$ cat config.mk
export PLATFORM = ihp-sg13g2
export DESIGN_NAME = fft_stage_controller
export DESIGN_NICKNAME = d
export VERILOG_FILES = /design/src/rtl/fft_stage_controller.sv
export SDC_FILE = /design/constraint.sdc
export NUM_CORES = 1
export LEC_CHECK = 0
export BUFFER_PORTS_ARGS = -buffer_cell sg13g2_buf_2
export CORE_UTILIZATION = 25
export CTS_CLUSTER_DIAMETER = 100
export DETAILED_ROUTE_END_ITERATION = 12
export PLACE_DENSITY = 0.43
export SLEW_MARGIN = 10
export SYNTH_ARGS = -nofsm -noshare
export SYNTH_HDL_FRONTEND = slang
export SYNTH_SLANG_ARGS = --single-unit
$ cat constraint.sdc
create_clock -name clk -period 1.06 [get_ports clk]
set_input_delay 0.106 -clock clk [delete_from_list [all_inputs] [get_ports clk]]
set_output_delay 0.106 -clock clk [all_outputs]
set_load 0.05 [all_outputs]
$ cat src/rtl/fft_stage_controller.sv
// Address/strobe sequencer for an in-place radix-2 DIT FFT over a dual-port sample RAM.
// Issues one butterfly read per cycle and replays the addresses RD_LAT cycles later as write-back.
module fft_stage_controller #(
  parameter int LOG2N  = 3,
  parameter int RD_LAT = 1
) (
  input  logic             clk,
  input  logic             rst,
  input  logic             start,
  output logic             busy,
  output logic             done,
  output logic [LOG2N-1:0] stage,
  output logic             rd_en,
  output logic [LOG2N-1:0] rd_addr_a,
  output logic [LOG2N-1:0] rd_addr_b,
  output logic [LOG2N-2:0] tw_addr,
  output logic             wr_en,
  output logic [LOG2N-1:0] wr_addr_a,
  output logic [LOG2N-1:0] wr_addr_b
);

  localparam int J_W = LOG2N - 1;
  localparam int C_W = 3;
  localparam logic [J_W-1:0]   J_LAST   = {J_W{1'b1}};
  localparam logic [C_W-1:0]   CNT_LAST = C_W'(RD_LAT - 1);
  localparam logic [LOG2N-1:0] S_LAST   = LOG2N'(LOG2N - 1);

  typedef enum logic [1:0] {
    IDLE  = 2'd0,
    RUN   = 2'd1,
    DRAIN = 2'd2,
    DONE  = 2'd3
  } state_t;

  state_t           state_r, state_s;
  logic [LOG2N-1:0] s_r, s_s;
  logic [J_W-1:0]   j_r, j_s;
  logic [C_W-1:0]   cnt_r, cnt_s;

  logic [RD_LAT-1:0] pipe_en_r;
  logic [LOG2N-1:0]  pipe_a_r [RD_LAT];
  logic [LOG2N-1:0]  pipe_b_r [RD_LAT];

  // Mask of the bits of j below the butterfly span (j mod 2^s).
  function automatic logic [LOG2N-1:0] low_mask_f(input logic [LOG2N-1:0] s);
    return (LOG2N'(1) << s) - LOG2N'(1);
  endfunction

  // A address: group bits move up one position to open a hole at bit s, position bits stay.
  function automatic logic [LOG2N-1:0] addr_a_f(input logic [LOG2N-1:0] s, input logic [J_W-1:0] j);
    logic [LOG2N-1:0] jw;
    jw = {1'b0, j};
    return ((jw & ~low_mask_f(s)) << 1'b1) | (jw & low_mask_f(s));
  endfunction

  // B address sits exactly half a span above A; bit s of A is always clear.
  function automatic logic [LOG2N-1:0] addr_b_f(input logic [LOG2N-1:0] s, input logic [J_W-1:0] j);
    return addr_a_f(s, j) | (LOG2N'(1) << s);
  endfunction

  function automatic logic [J_W-1:0] tw_f(input logic [LOG2N-1:0] s, input logic [J_W-1:0] j);
    logic [LOG2N-1:0] full;
    full = ({1'b0, j} & low_mask_f(s)) << (S_LAST - s);
    return full[J_W-1:0];
  endfunction

  // FSM and loop-counter registers.
  always_ff @(posedge clk or posedge rst) begin
    if (rst) begin
      state_r <= IDLE;
      s_r     <= '0;
      j_r     <= '0;
      cnt_r   <= '0;
    end else begin
      state_r <= state_s;
      s_r     <= s_s;
      j_r     <= j_s;
      cnt_r   <= cnt_s;
    end
  end

  // Next-state and loop-counter logic.
  always_comb begin
    state_s = state_r;
    s_s     = s_r;
    j_s     = j_r;
    cnt_s   = cnt_r;
    case (state_r)
      IDLE: begin
        if (start) begin
          state_s = RUN;
          s_s     = '0;
          j_s     = '0;
        end else begin
          state_s = IDLE;
        end
      end
      RUN: begin
        if (j_r == J_LAST) begin
          state_s = DRAIN;
          cnt_s   = '0;
        end else begin
          j_s = j_r + J_W'(1);
        end
      end
      DRAIN: begin
        if (cnt_r == CNT_LAST) begin
          if (s_r < S_LAST) begin
            state_s = RUN;
            s_s     = s_r + LOG2N'(1);
            j_s     = '0;
          end else begin
            state_s = DONE;
          end
        end else begin
          cnt_s = cnt_r + C_W'(1);
        end
      end
      DONE: begin
        state_s = IDLE;
      end
      default: begin
        state_s = IDLE;
      end
    endcase
  end

  // Outputs are registered from the next state so they line up with the state register.
  always_ff @(posedge clk or posedge rst) begin
    if (rst) begin
      busy      <= 1'b0;
      done      <= 1'b0;
      stage     <= '0;
      rd_en     <= 1'b0;
      rd_addr_a <= '0;
      rd_addr_b <= '0;
      tw_addr   <= '0;
    end else begin
      busy  <= (state_s == RUN) || (state_s == DRAIN);
      done  <= (state_s == DONE);
      stage <= s_s;
      rd_en <= (state_s == RUN);
      if (state_s == RUN) begin
        rd_addr_a <= addr_a_f(s_s, j_s);
        rd_addr_b <= addr_b_f(s_s, j_s);
        tw_addr   <= tw_f(s_s, j_s);
      end else begin
        rd_addr_a <= rd_addr_a;
        rd_addr_b <= rd_addr_b;
        tw_addr   <= tw_addr;
      end
    end
  end

  // Write-back delay line; reset drops any strobes still in flight.
  always_ff @(posedge clk or posedge rst) begin
    if (rst) begin
      pipe_en_r <= '0;
      for (int i = 0; i < RD_LAT; i++) begin
        pipe_a_r[i] <= '0;
        pipe_b_r[i] <= '0;
      end
    end else begin
      pipe_en_r[0] <= rd_en;
      pipe_a_r[0]  <= rd_addr_a;
      pipe_b_r[0]  <= rd_addr_b;
      for (int i = 1; i < RD_LAT; i++) begin
        pipe_en_r[i] <= pipe_en_r[i-1];
        pipe_a_r[i]  <= pipe_a_r[i-1];
        pipe_b_r[i]  <= pipe_b_r[i-1];
      end
    end
  end

  assign wr_en     = pipe_en_r[RD_LAT-1];
  assign wr_addr_a = pipe_a_r[RD_LAT-1];
  assign wr_addr_b = pipe_b_r[RD_LAT-1];

endmodule
# Yosys cells after proc, flatten, opt, wreduce, memory -nomap -nowiden
# Cells that the tools add are included.
[word_totals] romBits=0 ff_bits=28 wordCells=57 latch_bits=0 memories=0 out_inout_bits=21 ramBits=0
[op_classes] mul=0 eq_ne=9 mux=17 div=0 order_cmp=1 shift=2 n_bitwise=5 n_reduce_logical=5 addsub=5
[op_table] cell="two-way mux 3 bit" n=5
[op_table] cell="two-way mux 2 bit" n=7
[op_table] cell="case mux 3 bit (2 select lines)" n=2
[op_table] cell="== test 2 bit (second input constant)" n=5
[op_table] cell="case mux 2 bit (4 select lines)" n=1
[op_table] cell="adder 3 x 1 -> 3 bit (second input constant)" n=2
[op_table] cell="OR 3 bit" n=2
[op_table] cell="case mux 2 bit (3 select lines)" n=1
[op_table] cell="== test 2 x 1 -> 1 bit (second input constant)" n=2
[op_table] cell="inequality test 2 bit (second input constant)" n=2
[op_table] cell="bitwise AND 2 x 3 -> 3 bit" n=1
[op_table] cell="zero test 3 bit" n=1
[op_table] cell="less-than comparator 3 x 2 -> 1 bit (second input constant)" n=1
[op_table] cell="AND reduction 3 bit" n=1
[op_table] cell="left shift 1 x 3 -> 3 bit (first input constant)" n=1
[op_table] cell="left shift 3 x 3 -> 2 bit" n=1
[op_table] cell="subtractor 2 x 3 -> 3 bit (first input constant)" n=1
[op_table] cell="subtractor 3 x 2 -> 3 bit (second input constant)" n=1
[op_table] cell="adder 2 x 1 -> 2 bit (second input constant)" n=1
[op_table] cell="bitwise AND 2 bit" n=1
[op_table] cell="zero test 2 bit" n=1
[op_table] cell="NOT 2 bit" n=1
[op_table] cell="nonzero test 2 bit" n=1
[op_table] cell="logical OR 1 bit" n=1
[op_table] cell="two-way mux 1 bit" n=1

# Depth between registers and ports, before layout
# Gate-level depths: netlist (run 1).
[logic_depth] depth_word=10 mapped_depth=9 mapped_depth_nobuf=6

# Least setup slack after synthesis (run 1)
# No wires, ideal clock.
[synth_timing] kind="flip-flop to flip-flop" start="reg, netlist name stage[2]" end="reg rd_addr_b[0]" setup_ns=0.126 path_buffers=0 path_stages_with_launch=7 setup_slack_ns=-0.127 arrival_time_ns=1.061 path_cell_list="dfrbpq_1 > nor2_1 > nand3b_1 > a22oi_1 > inv_2 > nor4_1 > a21oi_1"
[synth_lines] element="end signal, assigned" line="145" rtl="rd_addr_b <= addr_b_f(s_s, j_s);"
[synth_lines] element="end signal, assigned" line="149" rtl="rd_addr_b <= rd_addr_b;"
[synth_lines] element="end, declared" line="15" rtl="output logic [LOG2N-1:0] rd_addr_b,"

# Worst setup path after layout (run 1)
[layout_timing] start="reg cnt_r[2]" end="reg rd_addr_a[1]"
[layout_via] word_cells_on_any_way=14 cone_classes="add/sub: 1; eq/ne: 1; shift: 1; mux: 6; bitwise: 4; reduce/logical: 1"
[layout_lines] element="start, declared" line="38" rtl="logic [C_W-1:0] cnt_r, cnt_s;"
[layout_lines] element="start signal, assigned" line="78" rtl="cnt_r <= cnt_s;"
[layout_lines] element="zero test 3 bit" line="107" rtl="if (cnt_r == CNT_LAST) begin"
[layout_lines] element="two-way mux 2 bit" line="107"
[layout_lines] element="case mux 2 bit (3 select lines)" line="88" rtl="case (state_r)"
[layout_lines] element="via j_s[0]" line="37" rtl="logic [J_W-1:0] j_r, j_s;"
[layout_lines] element="bitwise AND 2 bit" line="53" rtl="return ((jw & ~low_mask_f(s)) << 1'b1) | (jw & low_mask_f(s));"
[layout_lines] element="OR 3 bit" line="53"
[layout_lines] element="end signal, assigned" line="144" rtl="rd_addr_a <= addr_a_f(s_s, j_s);"
[layout_lines] element="end signal, assigned" line="148" rtl="rd_addr_a <= rd_addr_a;"
[layout_lines] element="end, declared" line="14" rtl="output logic [LOG2N-1:0] rd_addr_a,"
# The timed path passes the listed nets, and every way through them passes these cells.
# A chain may end at the register's enable or synchronous reset.

==> results.py, run 1 <==
metrics = {
    "die": {
        "num_io_pins": 24,
        "std_cell_rows": 24,
        "core_area_mm2": 0.00853,
        "n_tap_cell": 0,
        "die_w_um": 129,
        "die_area_mm2": 0.0167,
        "die_y_um": 129,
        "initial_core_util": 0.261,
    },
    "power": {
        "p_per_area_mw_per_mm2": 1650,
        "max-vdd-ir-drop_mv": 10.7,
        "comb_power_share": 0.479,
        "switching_power_mw": 1.74,
        "p_leak_nw": 361,
        "post-layout-total-power_mw": 4.90,
        "seqPwrFrac": 0.431,
        "p_clk_frac": 0.090,
        "sw_frac_of_total": 0.356,
        "p_int_mw": 3.16,
    },
    "placed_design": {
        "dp_slack_ns": -0.179,
        "dp_cells": 178,
        "numPortBuffers": 23,
        "hpwl_mm": 3.34,
        "globalplace.congestion": 0.453,
    },
    "clocking": {
        "h-tree-depth": 2,
        "clockBufferDepth": 2,
        "clk_latency_ns": 0.20,
        "cts_tree": "done",
        "cts_root_buffer": "buf_4",
        "cts_sinks": 28,
        "cts-buffers-inserted": 5,
        "clk_pin_slew_worst_paths_ns": 0.06,
    },
    "routing": {
        "first_pass_iters": 4,
        "vias": 1086,
        "route.metal4.wl_um": 66,
        "viasPerCell": 5.54,
        "wl_metal2_mm": 2.49,
        "final_antenna_net_count": 0,
        "drc": 0,
        "routed.top_layer": "Metal4",
        "wl_mm": 4.40,
        "metal3_length_mm": 1.84,
        "drtIter0Drc": 71,
        "wire_per_inst_um": 22.4,
    },
    "layout": {
        "drive_above_1_share": 0.286,
        "synthToLayoutAreaGrowth_pct": 33.2,
        "final_net_count": 198,
        "antennaDiodeCount": 0,
        "num-fill-cells": 567,
        "final_core_utilization": 0.348,
        "final_cells": 196,
    },
    "sta": {
        "drv_fanout": 0,
        "rsz0062_at_grt": "yes",
        "fin_crit_sh": 1.13,
        "hold_violations": 0,
        "holdWs_ns": 0.209,
        "setup-violations-final": 8,
        "maxSlewViolCount": 0,
        "skew_ns": 0.00746,
        "layout_setup_ws_ns": -0.135,
        "period_minus_slack_ns": 1.20,
        "fmax_mhz": 837,
        "max_slew_margin": 0.928,
        "worstMarginPinSlew_ns": 0.182,
    },
    "run": {
        "cap_violations": 0,
    },
    "worst_setup_path": {
        "rr_worst_depth": 7,
        "worst-path-buf-inv": 2,
        "path_cells": "or3_1, nand3b_1, a22oi_1, inv_2, buf_2, a22oi_1, o21ai_1",
        "cp_data_required_time_ns": 1.15,
        "critPathLaunchType": "flip-flop",
        "max_stage_delay_ns": 0.22,
        "critPathKind": "flip-flop to flip-flop",
        "critPathArrivalTime_ns": 1.29,
        "worst_path_most_repeated_cell": "a22oi_1",
        "cp_max_fo": 6,
        "cp_num_cells": 7,
        "cp-end-kind": "flip-flop",
        "cp_top_family": "simple AND/OR/NAND/NOR gates",
        "crit_slowest_cell": "or3_1",
    },
    "synth": {
        "syn_area_mm2": 0.00223,
        "yosysMostFrequentCell": "dfrbpq_1",
        "synth_common_cells": "dfrbpq_1 (28), o21ai_1 (13), a21oi_1 (9), inv_1 (9), nand2_1 (9)",
        "avgSynthCellArea_um2": 19.0,
        "yosysSeqAreaShare": 0.616,
        "ys.flop_type": "dfrbpq_1",
        "synth-simple-area-share": 0.168,
        "synthXorXnorAreaFrac": 0.00652,
        "netlist.area_leader.share": 0.616,
        "synthMuxAreaShare": 0.0163,
        "synth.distinct_cells": 24,
        "synth_comb_area_leader": "simple AND/OR/NAND/NOR gates",
        "yosysTopAreaCell": "dfrbpq_1",
        "synthTopCellsByArea": "dfrbpq_1 (62%), o21ai_1 (5.3%), a21oi_1 (3.7%)",
        "syn_inst": 117,
        "ys_seq_elements": 28,
        "syn_nets": 120,
        "synth_compound_area_frac": 0.144,
        "yosysWarningCount": 1,
    },
    "hold_path": {
        "holdCritPathClass": "primary input to asynchronous set/reset pin",
    },
    "global_route": {
        "grt_max_degree": 9,
        "grt_pass1_wl_mm": 6.90,
        "antenna_found_initial": 0,
        "first_global_vias": 1134,
        "grt_overflow_total": 0,
        "grt_use_total": 0.0384,
    },
    "run_status": {
        "status": "finished with violations",
        "violations": "negative setup slack",
    },
}
## placed cells by master (no fill, tap or decap)
cell type and instances:
nand3_1 3, inv_1 8, nand2b_1 3, nor2b_1 2, nor2b_2 2, buf_2 29
dfrbpq_2 4, inv_2 2, buf_8 1, a22oi_1 4, or3_1 1, a21oi_2 4
inv_4 1, nor4_1 2, nand2_1 8, or4_1 1, nand3b_1 2, nand2_2 1
nand2b_2 1, and2_1 6, mux2_1 2, dfrbpq_1 24, a21o_1 5, nor4_2 3
or2_1 1, a21oi_1 6, buf_1 45, or2_2 1, nor2_1 3, buf_4 7
o21ai_1 13, xnor2_1 1
## kinds of logic (layout without fill, tap and decap cells)
family                 after synthesis  after routing
flip-flops                          28             28
XOR/XNOR                             1              1
AND/OR/NAND/NOR                     40             40
multiplexers                         2              2
buffers and inverters               14             93
AO/OA/AOI/OAI                       32             32
## layer usage
metal | GRT usage | vias to the layer above
Metal5 | 0 | -
Metal4 | 0.00200 | 0
Metal3 | 0.0577 | 15
Metal2 | 0.0992 | 488
Metal1 | - | 583
## power by group through the flow
stage                     Clock [mW]  Sequential [mW]  Combinational (mW)
after detailed placement           0             2.13                2.08
after global routing           0.492             2.14                2.57
after floorplan                    0             2.63               0.886
after CTS                      0.451             2.11                2.26
after global placement             0             2.13                2.10
final                          0.442             2.11                2.35
## path summary, 6_finish.rpt
path	start	endpoint	slack, ns
setup / recovery	cnt_r[2]	rd_addr_a[1]	-0.14
hold / removal	rst	rd_addr_b[0]	0.21
setup reg to reg	cnt_r[2]	rd_addr_a[1]	-0.14
hold reg to reg	rd_en	wr_en	0.21
max in group asynchronous	rst	busy	0.64
min in group clk	rd_en	wr_en	0.21
## through the flow
| step | area [um^2] | TNS, ns |
|---|---|---|
| detailed placement | 2710 | -1.21 |
| global route | 2970 | -1.57 |
| global placement | 2710 | -1.05 |
| floorplan | 2240 | -0.413 |
| CTS | 2900 | -0.804 |
| finish | 2970 | -0.746 |
## layout make-up
type | count | area [um^2] | share of cell area
clock buffer | 8 | 94.3 | 0.0318
sequential | 28 | 1380 | 0.465
multi-input combinational | 75 | 806 | 0.271
inverter | 11 | 68.9 | 0.0232
timing repair buffer | 74 | 621 | 0.209
## state kept, by name, summed over array words and instances (netlist names)
signal	cells
tw_addr	2
wr_addr_a	3
cnt_r	3
j_r	2
rd_addr_b	3
state_r	2
done	1
rd_addr_a	3
rd_en	1
wr_en	1
wr_addr_b	3
stage	3
busy	1
## timing repair
| action | CTS | global route |
|---|---|---|
| endpoints found under the hold margin | 0 | 0 |
| hold buffers | 0 | 0 |
| setup buffers | 8 | 6 |
| resized for setup | 10 | 8 |
| pin swaps | 8 | 11 |
| setup endpoints to repair | 11 | 12 |
No activity file was read; power rests on OpenSTA's default activity.
==> run 2, diff against run 1 <==
Settings changed: HOLD_SLACK_MARGIN from default to 0.15, PLACE_DENSITY 0.43 to default, PLACE_DENSITY_LB_ADDON from default to 0.2.
==> run 2 against run 1 <==
- non-clock buffer count decreased by 3
- the flow still finishes with violations (negative setup slack)
- cell count decreased by 1.5%
- clock power decreased by 2%
- worst hold slack got worse by 0.0012 ns
- worst setup slack improved by 0.0088 ns
- largest cell class unchanged
- design area decreased by 0.73%
- global-route usage decreased by 0.14 points
- utilization decreased by 0.26 points
- sequential share of layout area increased by 0.40 points
- sequential cell count unchanged
==> results.py, run 2 (synthesis results as in run 1) <==
metrics = {
    "die": {
        "num_io_pins": 24,
        "die_w_um": 129,
        "std_cell_rows": 24,
        "die_area_mm2": 0.0167,
        "core_area_mm2": 0.00853,
        "n_tap_cell": 0,
        "die_y_um": 129,
        "initial_core_util": 0.261,
    },
    "global_route": {
        "first_global_vias": 1035,
        "antenna_found_initial": 0,
        "grt_overflow_total": 0,
        "grt_max_degree": 9,
        "grt_pass1_wl_mm": 6.71,
        "grt_use_total": 0.0370,
    },
    "sta": {
        "worstMarginPinSlew_ns": 0.192,
        "maxSlewViolCount": 0,
        "setup-violations-final": 9,
        "period_minus_slack_ns": 1.19,
        "hold_violations": 0,
        "drv_fanout": 0,
        "holdWs_ns": 0.208,
        "fmax_mhz": 843,
        "max_slew_margin": 0.924,
        "skew_ns": 0.00400,
        "fin_crit_sh": 1.12,
        "layout_setup_ws_ns": -0.127,
        "rsz0062_at_grt": "yes",
    },
    "clocking": {
        "cts_root_buffer": "buf_4",
        "h-tree-depth": 2,
        "clk_latency_ns": 0.20,
        "postCtsHoldBufs": 0,
        "cts_tree": "done",
        "cts_sinks": 28,
        "cts-buffers-inserted": 5,
        "clk_pin_slew_worst_paths_ns": 0.05,
        "clockBufferDepth": 2,
    },
    "placed_design": {
        "globalplace.congestion": 0.465,
        "dp_slack_ns": -0.166,
        "numPortBuffers": 23,
        "hpwl_mm": 3.29,
    },
    "layout": {
        "num-fill-cells": 553,
        "layout_commonest_cell": "buf_1",
        "multi_input_area_um2": 809,
        "drive_above_1_share": 0.311,
        "final_cell_mix": "buf_1 (39), buf_2 (34), dfrbpq_1 (23)",
        "final_core_utilization": 0.345,
        "antennaDiodeCount": 0,
        "synthToLayoutAreaGrowth_pct": 32.2,
        "final_net_count": 195,
        "seq_area_mm2": 0.00138,
    },
    "routing": {
        "wl_mm": 4.36,
        "drc": 0,
        "viasPerCell": 5.59,
        "vias": 1078,
        "drtIter0Drc": 47,
        "final_antenna_net_count": 0,
        "wire_per_inst_um": 22.6,
        "first_pass_iters": 4,
    },
    "worst_setup_path": {
        "cp_max_fo": 5,
        "max_stage_delay_ns": 0.20,
        "path_cells": "or3_1, buf_2, o21ai_1, o21ai_1, buf_1, nor4_2, a21o_1",
        "worst-path-buf-inv": 2,
        "cp-startpoint": "cnt_r[0]",
        "worst_path_most_repeated_cell": "o21ai_1",
        "critPathLaunchType": "flip-flop",
        "critPathArrivalTime_ns": 1.27,
        "cp_data_required_time_ns": 1.14,
        "crit_slowest_cell": "or3_1",
        "cp-end-kind": "flip-flop",
        "critPathKind": "flip-flop to flip-flop",
        "cp_top_family": "compound AO/OA/AOI/OAI gates",
        "regToRegSetupSlack_ns": -0.13,
        "rr_worst_depth": 7,
        "timing.rr.end": "rd_addr_a[0]",
        "critPathCapture": "rd_addr_a[0]",
        "rr_startpoint": "cnt_r[0]",
        "cp_num_cells": 7,
    },
    "hold_path": {
        "holdCritPathClass": "flip-flop to flip-flop",
    },
    "power": {
        "p_per_area_mw_per_mm2": 1650,
        "p_leak_nw": 365,
        "max-vdd-ir-drop_mv": 12.6,
    },
    "run": {
        "cap_violations": 0,
    },
    "run_status": {
        "violations": "negative setup slack",
        "status": "finished with violations",
    },
}
-- run 2: worst register-to-register path, stage by stage, from the launching register on --
cell	delay, ns
dfrbpq_2	0.19
or3_1	0.20
buf_2	0.10
o21ai_1	0.12
o21ai_1	0.14
buf_1	0.10
nor4_2	0.11
a21o_1	0.10
-- run 2: layout make-up --
type                            instances  area share
Multi-Input combinational cell         75       0.275
Inverter                               11      0.0234
Timing Repair Buffer                   71       0.201
Sequential cell                        28       0.469
Clock buffer                            8      0.0320
-- run 2: worst min-delay path by stage --
| stage | start | to | slack, ns | depth (start not counted) |
|---|---|---|---|---|
| 2_1_floorplan | cnt_r[0] | cnt_r[0] | 0.28 | 1 |
| 3_3_place_gp | rd_en | wr_en | 0.20 | 0 |
| 3_5_place_dp | rd_en | wr_en | 0.20 | 0 |
| 4_1_cts | rd_en | wr_en | 0.21 | 0 |
| 5_1_grt | rd_en | wr_en | 0.22 | 0 |
| 6_report | rd_en | wr_en | 0.21 | 0 |
-- run 2: where the power goes --
part           switching, mW  total (mW)  internal, mW
Clock                  0.228       0.434         0.207
Combinational           1.38        2.32         0.937
Sequential             0.125        2.11          1.99
Total                   1.74        4.87          3.13
-- run 2: metrics by stage --
stage	instances	total power, mW	instance area [um^2]	setup TNS [ns]
floorplan	117	3.51	2240	-0.413
global placement	170	4.17	2660	-0.962
detailed placement	170	4.17	2660	-0.939
CTS	185	4.67	2820	-0.688
global route	193	5.15	2950	-1.48
finish	193	4.87	2950	-0.837
-- run 2: routing by layer --
metal | wire [um] | share of wire | GRT usage
Metal3 | 1820 | 0.42 | 0.0572
Metal4 | 188 | 0.043 | 0
Metal2 | 2350 | 0.54 | 0.0952
Metal5 | 0 | 0 | 0
-- run 2: timing repair --
item / 4_1_cts / 5_1_grt
setup buffers: 7 / 11
pin swaps: 6 / 11
cloned: 0 / 0
setup endpoints to repair: 9 / 12
gates resized for setup: 2 / 16
==> run 3, diff against run 2 <==
--- a/config.mk
+++ b/config.mk
@@ -13,2 +13,3 @@
 export PLACE_DENSITY_LB_ADDON = 0.2
+export SKIP_CTS_REPAIR_TIMING = 1
 export SLEW_MARGIN = 10
--- a/constraint.sdc
+++ b/constraint.sdc
@@ -3,2 +3,2 @@
 set_output_delay 0.106 -clock clk [all_outputs]
-set_load 0.05 [all_outputs]
+set_load 0.1 [all_outputs]
==> run 3 against run 2 <==
- the run still ends with negative setup slack unresolved
- die area stayed put
- global-route usage about the same
- fmax grew 1.8%
- critical endpoint unchanged
- largest cell class unchanged
==> results.py, run 3 (synthesis results as in run 1) <==
metrics = {
    "sta": {
        "fmax_mhz": 858,
        "rsz0062_at_grt": "yes",
        "drv_fanout": 0,
        "skew_ns": 0.00366,
        "period_minus_slack_ns": 1.17,
        "maxSlewViolCount": 0,
        "layout_setup_ws_ns": -0.106,
        "max_slew_margin": 0.911,
        "setup-violations-final": 8,
        "hold_violations": 0,
        "tns_ns": -0.621,
        "worstMarginPinSlew_ns": 0.224,
        "holdWs_ns": 0.213,
        "fin_crit_sh": 1.10,
    },
    "routing": {
        "vias": 1067,
        "final_antenna_net_count": 0,
        "drc": 0,
        "viasPerCell": 5.65,
        "wl_mm": 4.39,
        "drtIter0Drc": 54,
        "wire_per_inst_um": 23.2,
        "first_pass_iters": 4,
    },
    "clocking": {
        "clockBufferDepth": 2,
        "cts_root_buffer": "buf_4",
        "h-tree-depth": 2,
        "clk_pin_slew_worst_paths_ns": 0.05,
        "cts_sinks": 28,
        "cts_tree": "done",
        "cts-buffers-inserted": 5,
        "clk_latency_ns": 0.19,
    },
    "run_status": {
        "violations": "negative setup slack",
        "status": "finished with violations",
    },
    "die": {
        "core_area_mm2": 0.00853,
        "std_cell_rows": 24,
        "die_w_um": 129,
        "initial_core_util": 0.261,
        "die_y_um": 129,
        "num_io_pins": 24,
        "die_area_mm2": 0.0167,
        "n_tap_cell": 0,
    },
    "run": {
        "cap_violations": 0,
    },
    "worst_setup_path": {
        "cp_max_fo": 6,
        "rr_worst_depth": 7,
        "critPathKind": "flip-flop to flip-flop",
        "cp-end-kind": "flip-flop",
        "critPathArrivalTime_ns": 1.25,
        "cp_data_required_time_ns": 1.14,
        "critPathLaunchType": "flip-flop",
    },
    "power": {
        "comb_power_share": 0.534,
        "post-layout-total-power_mw": 5.45,
        "max-vdd-ir-drop_mv": 10.0,
        "p_per_area_mw_per_mm2": 1840,
        "switching_power_mw": 2.28,
        "p_int_mw": 3.16,
        "p_clk_frac": 0.079,
        "sw_frac_of_total": 0.419,
        "seqPwrFrac": 0.388,
        "p_leak_nw": 358,
    },
    "layout": {
        "antennaDiodeCount": 0,
        "drive_above_1_share": 0.333,
        "layout_commonest_cell": "buf_1",
        "synthToLayoutAreaGrowth_pct": 32.7,
        "final_net_count": 191,
        "final_core_utilization": 0.347,
        "num-fill-cells": 583,
        "final_cell_mix": "buf_1 (37), buf_2 (29), dfrbpq_1 (20)",
    },
    "global_route": {
        "grt_max_degree": 9,
        "grt_use_total": 0.0366,
        "first_global_vias": 1102,
        "antenna_found_initial": 0,
        "grt_pass1_wl_mm": 6.70,
        "grt_overflow_total": 0,
    },
    "placed_design": {
        "hpwl_mm": 3.30,
        "numPortBuffers": 23,
        "globalplace.congestion": 0.453,
        "dp_slack_ns": -0.0858,
    },
    "hold_path": {
        "hold_path_depth": 0,
        "holdCritPathClass": "flip-flop to flip-flop",
    },
}
[run 3: through the flow]
| stage | area, um^2 | cells |
|---|---|---|
| 2_1_floorplan | 2250 | 117 |
| 3_3_place_gp | 2690 | 173 |
| 3_5_place_dp | 2690 | 173 |
| 4_1_cts | 2790 | 181 |
| 5_1_grt | 2960 | 189 |
| 6_report | 2960 | 189 |
[run 3: final timing paths]
check / to / from / slack, ns
min in group asynchronous: wr_addr_b[1] / rst / 0.22
min reg2reg: wr_en / rd_en / 0.21
max in group asynchronous: tw_addr[1] / rst / 0.55
max reg2reg: rd_addr_a[0] / cnt_r[0] / -0.11
min: wr_en / rd_en / 0.21
max: rd_addr_a[0] / cnt_r[0] / -0.11
[run 3: cell type report]
| type | count | area [um^2] | area share |
|---|---|---|---|
| clock buffer | 8 | 94.3 | 0.0319 |
| inverter | 11 | 76.2 | 0.0258 |
| multi-input combinational | 75 | 815 | 0.275 |
| sequential | 28 | 1390 | 0.469 |
| timing repair buffer | 67 | 586 | 0.198 |
[run 3: power by group through the flow]
stage | Combinational (mW) | Sequential [mW] | Clock [mW]
finish | 2.91 | 2.11 | 0.428
global route | 3.09 | 2.15 | 0.489
CTS | 2.65 | 2.11 | 0.448
detailed placement | 2.64 | 2.13 | 0
global placement | 2.64 | 2.12 | 0
floorplan | 0.889 | 3.16 | 0
[run 3: per-layer routing]
metal / up-vias / GRT usage / routed length, um
Metal3: 23 / 0.0579 / 1830
Metal5: - / 0 / 0
Metal2: 476 / 0.0915 / 2460
Metal4: 0 / 0.00114 / 102
Metal1: 568 / - / -
[run 3: critical path: stages (launching register included)]
cell and delay, ns:
dfrbpq_2 0.19, or3_2 0.21, buf_1 0.08, o21ai_1 0.11, o21ai_1 0.17, buf_1 0.11, nor4_2 0.09, a21o_1 0.09
